### config.mk
export PLATFORM = ihp-sg13g2
export DESIGN_NAME = imem_loader
export DESIGN_NICKNAME = d
export VERILOG_FILES = /design/src/rtl/imem_loader.sv
export SDC_FILE = /design/constraint.sdc
export NUM_CORES = 1
export LEC_CHECK = 0
export BUFFER_PORTS_ARGS = -buffer_cell sg13g2_buf_2
export CORE_ASPECT_RATIO = 0.75
export CORE_MARGIN = 18
export CORE_UTILIZATION = 54
export CTS_CLUSTER_DIAMETER = 30
export DETAILED_ROUTE_END_ITERATION = 8
export HOLD_SLACK_MARGIN = 0.05
export PLACE_DENSITY = 0.77
export REMOVE_ABC_BUFFERS = 1
export SYNTH_ARGS = -nofsm -noshare
export SYNTH_HDL_FRONTEND = slang
export SYNTH_SLANG_ARGS = --single-unit
### constraint.sdc
create_clock -name clk -period 3.25 [get_ports clk]
set_input_delay 0.325 -clock clk [delete_from_list [all_inputs] [get_ports clk]]
set_output_delay 0.325 -clock clk [all_outputs]
set_load 0.005 [all_outputs]
### src/rtl/imem_loader.sv
// imem_loader: parses a header + payload byte stream into instruction-buffer word writes.
// Optional trailing XOR checksum byte is enabled by defining IMEM_LOADER_CHECKSUM_EN.
module imem_loader #(
    parameter int d_width = 8,
    parameter int i_adr_width = 10,
    parameter int i_width = 20,
    parameter int i_buffer_size = 2,
    parameter int cnt_width = 16
) (
    input  logic                              clk,
    input  logic                              reset,
    input  logic [d_width-1:0]                load_data,
    input  logic                              load_valid,
    output logic                              load_ready,
    output logic [i_adr_width-1:0]            imem_write_adr,
    output logic                              imem_write,
    output logic [i_buffer_size*i_width-1:0]  imem_in,
    output logic                              pat_hold,
    output logic                              done,
    output logic                              error
);
    localparam int w = i_buffer_size * i_width;
    localparam int b = (w + d_width - 1) / d_width;
    localparam int bw = (b > 1) ? $clog2(b) : 1;

    typedef enum logic [2:0] {
        ADR_LO, ADR_HI, CNT_LO, CNT_HI, DATA, WRITE,
`ifdef IMEM_LOADER_CHECKSUM_EN
        CHECK,
`endif
        DONE
    } state_t;

`ifdef IMEM_LOADER_CHECKSUM_EN
    localparam state_t fin = CHECK;
    logic [d_width-1:0] csum;
`else
    localparam state_t fin = DONE;
`endif

    state_t state, state_next;
    logic [i_adr_width-1:0] adr;
    logic [cnt_width-1:0] cnt;
    logic [bw-1:0] bidx;
    logic [b*d_width-1:0] wbuf, wfill;
    logic accept, last;

    assign accept = load_valid && load_ready;
    assign last = bidx == bw'(b - 1);

    always_ff @(posedge clk)
        if (reset) state <= ADR_LO;
        else state <= state_next;

    always_comb begin
        state_next = state;
        case (state)
            ADR_LO:  if (accept) state_next = ADR_HI;
            ADR_HI:  if (accept) state_next = CNT_LO;
            CNT_LO:  if (accept) state_next = CNT_HI;
            CNT_HI:  if (accept) state_next = ({load_data, cnt[d_width-1:0]} == '0) ? fin : DATA;
            DATA:    if (accept && last) state_next = WRITE;
            WRITE:   state_next = (cnt == cnt_width'(1)) ? fin : DATA;
`ifdef IMEM_LOADER_CHECKSUM_EN
            CHECK:   if (accept) state_next = DONE;
`endif
            DONE:    state_next = ADR_LO;
            default: state_next = ADR_LO;
        endcase
    end

    always_comb begin
        load_ready = state != WRITE && state != DONE;
        imem_write = state == WRITE;
        done = state == DONE;
        pat_hold = state != ADR_LO && state != DONE;
    end

    // Current byte merged into the partial word, so the last byte can be written out directly.
    always_comb begin
        wfill = wbuf;
        wfill[bidx*d_width +: d_width] = load_data;
    end

    always_ff @(posedge clk) begin
        if (reset) begin
            adr <= '0;
            cnt <= '0;
            bidx <= '0;
            wbuf <= '0;
            error <= 1'b0;
            imem_write_adr <= '0;
            imem_in <= '0;
`ifdef IMEM_LOADER_CHECKSUM_EN
            csum <= '0;
`endif
        end else begin
            if (accept && state == ADR_LO) begin
                adr <= i_adr_width'(load_data);
                error <= 1'b0;
            end
            if (accept && state == ADR_HI) adr <= i_adr_width'({load_data, adr[d_width-1:0]});
            if (accept && state == CNT_LO) cnt <= cnt_width'(load_data);
            if (accept && state == CNT_HI) begin
                cnt <= cnt_width'({load_data, cnt[d_width-1:0]});
                bidx <= '0;
            end
            if (accept && state == DATA) begin
                wbuf <= wfill;
                bidx <= last ? '0 : bidx + 1'b1;
                if (last) begin
                    imem_in <= wfill[w-1:0];
                    imem_write_adr <= adr;
                end
            end
            if (state == WRITE) begin
                adr <= adr + 1'b1;
                cnt <= cnt - 1'b1;
                if (&adr) error <= 1'b1;
            end
`ifdef IMEM_LOADER_CHECKSUM_EN
            if (accept) csum <= (state == ADR_LO) ? load_data : csum ^ load_data;
            if (accept && state == CHECK && load_data != csum) error <= 1'b1;
`endif
        end
    end
endmodule

==> impl_metrics.csv, run 1 <==
group,metric,value,unit
status,status,"finished, violations left",
status,violations,"fanout limit",
clock_tree,clkLatencyLatePin,0.37,ns
timing,tightest_slew,0.403,ns
synth,yosys-top-cells-area,"dfrbpq_1 (53%), nand2_1 (11%), a21oi_1 (8.7%)",
global_routing,antenna_found_initial,0,
clock_tree,cts.sinks,115,
synth,synth_top_area_cell,"dfrbpq_1",
run,cap_viol_max_count,0,
timing,period_needed,1.66,ns
clock_tree,cts_tree,"built",
synth,synth_cells,666,
place,place.gp.congestion,0.476,
drt,drt-total-wl,22100,um
global_routing,grt_pass1_wl,35700,um
critical_path,critPathArrivalTime,1.89,ns
drt,detailedRoute.firstIterationViolations,425,
critical_path,cp.required,3.48,ns
timing,slew_violations,0,
power_and_ir_drop,pwr-share-seq,0.471,
synth,ys_types,33,
die,num_io_pins,66,
power_and_ir_drop,p_switching,0.000693,W
drt,avgViaCountPerCell,5.89,
power_and_ir_drop,irDropWorstVdd,0.00645,V
power_and_ir_drop,p_int,0.00346,W
cells_and_area,fin_nets,903,
global_routing,grt.overflow.total,0,
die,coreArea,18800,um2
die,die_w,198,um
die,dieArea,31000,um2
place,dpl.hpwl,15900,um
power_and_ir_drop,swShare,0.167,
power_and_ir_drop,power_frac_comb,0.038,
clock_tree,clkSlewWorstSetupHoldPaths,0.03,ns
global_routing,grt_pass1_vias,5355,
drt,route.vias.total,5316,
synth,synth_warnings,1,
timing,finalSetupViolations,0,
timing,fin_skew,0.00894,ns
critical_path,critPathLaunchType,"flop",
critical_path,path_max_fanout,8,
timing,setup_tns,0,ns
drt,routedWlPerCell,24.4,um
die,die_height,157,um
drt,ant_nets,0,
cells_and_area,antenna_cells,0,
critical_path,setup.worst_path.end_class,"flop",
timing,max_slew_margin,0.839,
die,start_util,0.561,
synth,ys_ff_latch,115,
hold_path,hold_path_class,"primary input to flop",
timing,drv_fanout,1,
synth,synth-seq-area-share,0.533,
die,rows,31,
cells_and_area,fill_cells,861,
power_and_ir_drop,p_leak,428,nW
global_routing,grt_max_degree,17,
synth,avgSynthCellArea,15.9,um2
timing,maxClockFrequency,603,MHz
timing,grt_setup_unrepaired,"no",
place,io_buffers,65,
synth,synth_top_area_share,0.533,
clock_tree,postCtsResizedCells,0,
clock_tree,clock_path_buffers,3,
clock_tree,cts-root-buf,"buf_8",
clock_tree,cts-htree-levels,5,
drt,dr.pass1.iters,4,
timing,hold_violations,0,
critical_path,worstSetupPathType,"flop to flop",
timing,period_share,0.511,
global_routing,track_usage,0.0993,
drt,drc,0,
cells_and_area,drive_gt1_frac,0.140,
die,num_tap_cells,0,
power_and_ir_drop,p_clk_frac,0.491,
power_and_ir_drop,power-per-cell-area,310,nW/um2
clock_tree,cts_made_buffers,49,
clock_tree,hold_buffers,0,
clock_tree,postCtsSetupRepairBufs,0,
cells_and_area,syn_to_final_growth,26.8,%
power_and_ir_drop,power,0.00415,W
synth,netlist_area,10600,um2
cells_and_area,final_core_util,0.711,
-- final cells by class --
class	count	area (um2)	area share
multi-input combinational	479	4300	0.321
clock buffer	49	1500	0.112
inverter	11	59.9	0.00447
tie	115	835	0.0623
sequential	115	5630	0.420
timing repair buffer	121	996	0.0743
clock inverter	13	70.8	0.00528
-- path summary, 6_finish.rpt --
kind	to	start	cells past startpoint	slack [ns]
worst max-delay path	imem_in[16]	state[2]	8	1.59
worst min-delay path	adr[8]	reset	2	0.16
worst max register to register	imem_in[16]	state[2]	8	1.59
worst min register to register	imem_in[13]	wbuf[13]	2	0.29
-- cells in the mapped netlist --
library cell  instances
tiehi                 1
a21o_1                7
nand2b_1              5
buf_8                 1
or3_1                 1
buf_1                33
nand3b_1              3
nor3_2                3
or4_1                 1
nor3_1               14
dfrbpq_1            115
nor4_2                2
nor2b_1              13
nand4_1               5
nor2_2                6
xor2_1                1
nor4_1                3
nand3_1              16
and2_1                6
a22oi_1              19
o21ai_1              30
buf_2                20
buf_16                1
inv_1                11
xnor2_1               4
a21oi_1             101
or2_1                14
or4_2                 1
nand2_1             154
buf_4                 5
a221oi_1             12
mux2_1                8
nor2_1               50
-- cell families (layout without fill, tap and decap cells) --
group	after synthesis	in the layout	synth area share
other	1	115	0.000687
xor gates and xnor gates	5	5	0.00687
buffers and inverters	71	194	0.0589
and+or+nand+nor	297	297	0.229
AOI/OAI and AO/OA	169	169	0.157
DFF	115	115	0.533
muxes	8	8	0.0137
-- worst max-delay path: stages (launching register included) --
cell and delay (ns):
dfrbpq_1 0.23, nor2b_1 0.26, nand2_1 0.12, nor2b_1 0.25, buf_1 0.19, buf_1 0.14
buf_1 0.17, nor2_1 0.07, nor3_1 0.09
-- power groups by stage --
| stage | clock network, W | logic, W | registers [W] |
|---|---|---|---|
| after floorplan | 0 | 0.0000868 | 0.00197 |
| after global placement | 0 | 0.000146 | 0.00197 |
| after detailed placement | 0 | 0.000152 | 0.00197 |
| after CTS | 0.00205 | 0.000154 | 0.00196 |
| after global routing | 0.00214 | 0.000177 | 0.00196 |
| final | 0.00204 | 0.000159 | 0.00196 |
-- per-stage QoR --
step                setup WS (ns)  hold slack [ns]  instances  cell area [um2]
floorplan                   0.975            0.266        720            10800
global placement             1.65            0.284        841            11800
detailed placement           1.54            0.286        841            11800
CTS                          1.60            0.149        903            13400
global route                 1.42            0.183        903            13400
finish                       1.59            0.164        903            13400
-- flip-flops by register name, summed over array words and instances, names as in the netlist --
register	count
error	1
cnt	16
bidx	3
state	3
wbuf	32
imem_write_adr	10
imem_in	40
adr	10
-- metal layers --
layer | up-vias | wire (um) | track usage
Metal3 | 195 | 9590 | 0.152
Metal1 | 2699 | - | -
Metal4 | 0 | 1060 | 0.00339
Metal5 | - | 0 | 0
Metal2 | 2422 | 11400 | 0.256
-- cells in the final DEF (no fill, tap or decap), types with 6 or more instances in the layout --
cell type	Yosys	layout
a21o_1	7	7
a21oi_1	101	101
a221oi_1	12	12
a22oi_1	19	19
and2_1	6	6
buf_1	33	56
buf_16	1	16
buf_2	20	65
buf_8	1	33
dfrbpq_1	115	115
inv_1	11	24
mux2_1	8	8
nand2_1	154	154
nand3_1	16	16
nor2_1	50	50
nor2_2	6	6
nor2b_1	13	13
nor3_1	14	14
o21ai_1	30	30
or2_1	14	14
tiehi	1	115
(Power assumes the default switching activity.)
==> inputs of run 2 (changes only) <==
clock period = 1.6 ns   (was 3.25 ns; I/O delays follow)
==> run 2 against run 1 <==
Against the previous run: the run still ends with fanout limit unresolved; sequential power up 100%; final cell count up 1.4%; combinational power up 110%; flip-flop and latch count unchanged; clock skew down 0.0033 ns; clock power up 100%; final area up 1.1%; critical path depth unchanged; core utilization up 0.79 points; hold slack worse by 0.091 ns; setup slack worse by 1.4 ns; power up 100%.
==> impl_metrics.csv, run 2 (synthesis gave the netlist of run 1 again) <==
group,metric,value,unit
status,status,"finished, violations left",
status,violations,"fanout limit",
global_routing,grt_pass1_vias,5432,
critical_path,cp.required,1.83,ns
critical_path,regToRegStartpoint,"state[2]",
drt,detailedRoute.firstIterationViolations,446,
clock_tree,clock_path_buffers,3,
clock_tree,postCtsSetupRepairBufs,0,
critical_path,critPathCapture,"imem_in[16]",
timing,period_share,0.908,
critical_path,critPathArrivalTime,1.68,ns
global_routing,grt_pass1_wl,35000,um
drt,avgViaCountPerCell,5.79,
clock_tree,cts-root-buf,"buf_8",
timing,tightest_slew,0.335,ns
hold_path,hold_path_class,"primary input to flop",
global_routing,antenna_found_initial,0,
timing,maxClockFrequency,688,MHz
drt,drt-total-wl,21600,um
power_and_ir_drop,power-per-cell-area,622,nW/um2
cells_and_area,final_cell_mix,"nand2_1 (154), dfrbpq_1 (115), tiehi (115), a21oi_1 (101), buf_2 (70)",
clock_tree,cts_made_buffers,49,
critical_path,r2r_cells,8,
cells_and_area,fin_nets,916,
global_routing,grt.overflow.total,0,
die,rows,31,
die,coreArea,18800,um2
global_routing,track_usage,0.0963,
cells_and_area,drive_gt1_frac,0.143,
clock_tree,clkSlewWorstSetupHoldPaths,0.02,ns
timing,grt_setup_unrepaired,"no",
die,num_tap_cells,0,
critical_path,critPathLaunchType,"flop",
place,post-place-ws,0.181,ns
drt,dr.pass1.iters,5,
critical_path,setup.worst_path.end_class,"flop",
cells_and_area,regMostFlops,"imem_in",
cells_and_area,largest_reg_flops,40,
power_and_ir_drop,p_leak,414,nW
critical_path,startpoint,"state[2]",
timing,fin_skew,0.00565,ns
timing,setup_ws,0.147,ns
die,start_util,0.561,
drt,routedWlPerCell,23.6,um
critical_path,worstSetupPathType,"flop to flop",
clock_tree,cts_tree,"built",
timing,slew_violations,0,
timing,finalSetupViolations,0,
critical_path,path_max_fanout,8,
clock_tree,cts-htree-levels,5,
drt,drc,0,
critical_path,ff2ff_setup_slack,0.15,ns
drt,ant_nets,0,
cells_and_area,final_common_cell,"nand2_1",
drt,route.vias.total,5300,
cells_and_area,reg_top3,"imem_in x40, wbuf x32, cnt x16",
timing,max_slew_margin,0.866,
clock_tree,cts.sinks,115,
place,io_buffers,65,
global_routing,grt_max_degree,17,
power_and_ir_drop,irDropWorstVdd,0.0175,V
place,place.gp.congestion,0.475,
die,dieArea,31000,um2
place,dpl.hpwl,15600,um
die,die_w,198,um
cells_and_area,antenna_cells,0,
timing,hold_ws,0.0731,ns
run,cap_viol_max_count,0,
clock_tree,clkLatencyLatePin,0.36,ns
critical_path,rr_endpoint,"imem_in[16]",
timing,period_needed,1.45,ns
timing,hold_violations,0,
die,die_height,157,um
die,num_io_pins,66,
timing,drv_fanout,1,
cells_and_area,syn_to_final_growth,28.3,%
[run 2: how the worst min path moves through the flow]
stage,to,start,slack (ns),cells after the start
after floorplan,adr[1],reset,0.21,1
after global placement,imem_write_adr[7],imem_write_adr[7],0.28,2
after detailed placement,wbuf[11],wbuf[11],0.29,2
after CTS,cnt[2],load_data[2],0.05,3
after global routing,adr[7],load_data[7],0.06,3
final,cnt[2],load_data[2],0.07,3
[run 2: timing repair]
| action | 4_1_cts | 5_1_grt |
|---|---|---|
| setup endpoints to repair | 0 | 0 |
| hold buffers | 5 | 0 |
| endpoints found under the hold margin | 6 | 0 |
| gates resized for setup | 0 | 0 |
[run 2: area by class of cell]
class                   count  area (um2)
repair buffers            134        1140
fillers                   869        5290
multi-input cells         479        4300
flip-flops and latches    115        5630
tie cells                 115         835
clock buffers              49        1500
inverters                  11        59.9
clock inverters            13        70.8
[run 2: routing by layer]
layer	routed length (um)	track usage	vias up
Metal1	-	-	2709
Metal2	10800	0.239	2400
Metal3	9760	0.155	184
Metal4	964	0.00192	7
Metal5	44	0	-
[run 2: critical path: stages (launching register included)]
cell      delay, ns
dfrbpq_1       0.24
nor2b_1        0.22
nand2_1        0.16
nor2b_1        0.13
buf_2          0.16
buf_1          0.13
buf_2          0.13
nor2_1         0.05
nor3_1         0.10
[run 2: per-stage QoR]
step	utilization	instances	instance area (um2)	TNS, ns	total power (W)
floorplan	-	720	10800	-31.60	0.00418
global placement	0.631	849	11900	0	0.00430
detailed placement	0.631	849	11900	0	0.00432
CTS	0.719	916	13500	0	0.00845
global route	0.719	916	13500	0	0.00868
finish	0.719	916	13500	0	0.00843
[run 2: report_power, final]
group	total (W)	switching, W	internal, W
logic	0.000331	0.000221	0.000109
registers	0.00398	0.0000273	0.00395
clock network	0.00412	0.00114	0.00298
total	0.00843	0.00139	0.00704
==> inputs of run 3 (changes only) <==
CELL_PAD_IN_SITES_DETAIL_PLACEMENT = 0   (was not set)
CELL_PAD_IN_SITES_GLOBAL_PLACEMENT = 2   (was not set)
CORE_UTILIZATION = 39   (was 54)
PLACE_DENSITY = not set   (was 0.77)
PLACE_DENSITY_LB_ADDON = 0.1   (was not set)
==> run 3 against run 2 <==
Against the previous run: the flow still finishes with violations (fanout limit); setup slack better by 0.032 ns; critical path depth unchanged; count of clock-buffer cells in the layout is the same; clock skew rose by 0.0027 ns; sequential share of layout area decreased by 0.37 points; via count decreased by 4.0%; final area increased by 0.90%.
==> impl_metrics.csv, run 3 (synthesis gave the netlist of run 1 again) <==
group,metric,value,unit
timing,setup_ws,0.179,ns
critical_path,path_max_fanout,8,
cells_and_area,final_common_cell,"nand2_1",
status,status,"finished, violations left",
place,io_buffers,65,
die,num_io_pins,66,
clock_tree,cts-root-buf,"buf_8",
cells_and_area,final_cell_mix,"nand2_1 (154), dfrbpq_1 (115), tiehi (115), a21oi_1 (101), buf_2 (70)",
power_and_ir_drop,p_leak,877,nW
die,rows,37,
drt,wl_metal3,11400,um
clock_tree,cts.sinks,115,
die,dieArea,40400,um2
place,post-place-ws,0.207,ns
cells_and_area,antenna_cells,0,
drt,detailedRoute.firstIterationViolations,168,
timing,grt_setup_unrepaired,"no",
die,start_util,0.398,
clock_tree,clkSlewWorstSetupHoldPaths,0.02,ns
clock_tree,cts_tree,"built",
place,place.gp.congestion,0.474,
drt,top_layer,"Metal4",
drt,avgViaCountPerCell,5.49,
timing,finalSetupViolations,0,
die,die_w,226,um
clock_tree,cts_made_buffers,49,
timing,hold_violations,0,
drt,route.vias.total,5088,
global_routing,track_usage,0.0780,
power_and_ir_drop,power-per-cell-area,620,nW/um2
drt,ant_nets,0,
timing,max_slew_margin,0.880,
cells_and_area,final_cell_count_no_fill,926,
global_routing,grt_pass1_wl,36100,um
clock_tree,postCtsResizedCells,0,
cells_and_area,reg_top3,"imem_in x40, wbuf x32, cnt x16",
hold_path,hold_path_class,"primary input to flop",
die,die_height,179,um
global_routing,grt_pass1_vias,5391,
global_routing,grt_max_degree,17,
timing,drv_fanout,1,
die,num_tap_cells,0,
global_routing,antenna_found_initial,0,
drt,dr.pass1.iters,5,
die,coreArea,26500,um2
place,dpl.hpwl,17200,um
power_and_ir_drop,irDropWorstVdd,0.0112,V
critical_path,critPathLaunchType,"flop",
timing,period_share,0.888,
global_routing,grt.overflow.total,0,
drt,wl_metal4,170,um
timing,tightest_slew,0.301,ns
critical_path,ff2ff_setup_slack,0.18,ns
critical_path,critPathArrivalTime,1.66,ns
timing,slew_violations,0,
cells_and_area,largest_reg_flops,40,
clock_tree,cts-htree-levels,5,
cells_and_area,regMostFlops,"imem_in",
drt,drt-metal2-wl,11400,um
critical_path,setup.worst_path.end_class,"flop",
timing,fin_skew,0.00834,ns
cells_and_area,drive_gt1_frac,0.145,
clock_tree,clkLatencyLatePin,0.37,ns
timing,maxClockFrequency,704,MHz
cells_and_area,fill_cells,1552,
drt,routedWlPerCell,24.8,um
critical_path,cp.required,1.84,ns
cells_and_area,final_core_util,0.515,
status,violations,"fanout limit",
drt,drt-total-wl,22900,um
timing,setup_tns,0,ns
drt,drc,0,
critical_path,worstSetupPathType,"flop to flop",
timing,period_needed,1.42,ns
clock_tree,clock_path_buffers,3,
cells_and_area,fin_nets,926,
place,place_inst,857,
cells_and_area,syn_to_final_growth,29.4,%
run,cap_viol_max_count,0,
[run 3: cell types whose count changed in the layout (fill, tap and decap cells not counted)]
| cell | before | now |
|---|---|---|
| buf_1 | 59 | 64 |
| buf_4 | 0 | 2 |
| dlygate4sd3_1 | 5 | 7 |
| buf_8 | 33 | 34 |
[run 3: per-layer routing]
metal / vias to the layer above / GRT usage
Metal4: 0 / 0
Metal3: 28 / 0.140
Metal2: 2318 / 0.175
Metal5: - / 0
Metal1: 2742 / -
[run 3: critical path, cell delays in order, from the launching register on]
cell and delay, ns:
dfrbpq_1 0.24, buf_2 0.14, nand3b_1 0.11, buf_1 0.16, buf_1 0.19, buf_1 0.18
o21ai_1 0.09, a221oi_1 0.13, nor2_1 0.05
[run 3: final timing paths]
path / startpoint / to / cells after the start
worst max-delay path: state[1] / cnt[5] / 8
worst min-delay path: load_data[5] / wbuf[29] / 3
worst max register to register: state[1] / cnt[5] / 8
worst min register to register: wbuf[2] / imem_in[2] / 2
[run 3: layout make-up]
| type | count | area [um2] | area share |
|---|---|---|---|
| Multi-Input combinational cell | 479 | 4300 | 0.315 |
| Sequential cell | 115 | 5630 | 0.412 |
| Clock buffer | 49 | 1500 | 0.110 |
| Inverter | 11 | 59.9 | 0.00438 |
| Clock inverter | 13 | 70.8 | 0.00518 |
| Tie cell | 115 | 835 | 0.0611 |
| Timing Repair Buffer | 144 | 1270 | 0.0926 |
[run 3: where the power goes]
part           switching, W  internal [W]
clock               0.00118       0.00298
sequential        0.0000291       0.00395
combinational      0.000225      0.000117
total               0.00143       0.00705
[run 3: timing repair]
| action | 4_1_cts | 5_1_grt |
|---|---|---|
| setup buffers | 0 | 0 |
| hold buffers | 7 | 0 |
| endpoints found under the hold margin | 9 | 0 |
[run 3: stage by stage]
stage	area, um2	total power (W)	hold WS, ns
2_1_floorplan	10800	0.00418	0.213
3_3_place_gp	12000	0.00433	0.285
3_5_place_dp	12000	0.00433	0.287
4_1_cts	13700	0.00852	0.0765
5_1_grt	13700	0.00874	0.0621
6_report	13700	0.00848	0.0697
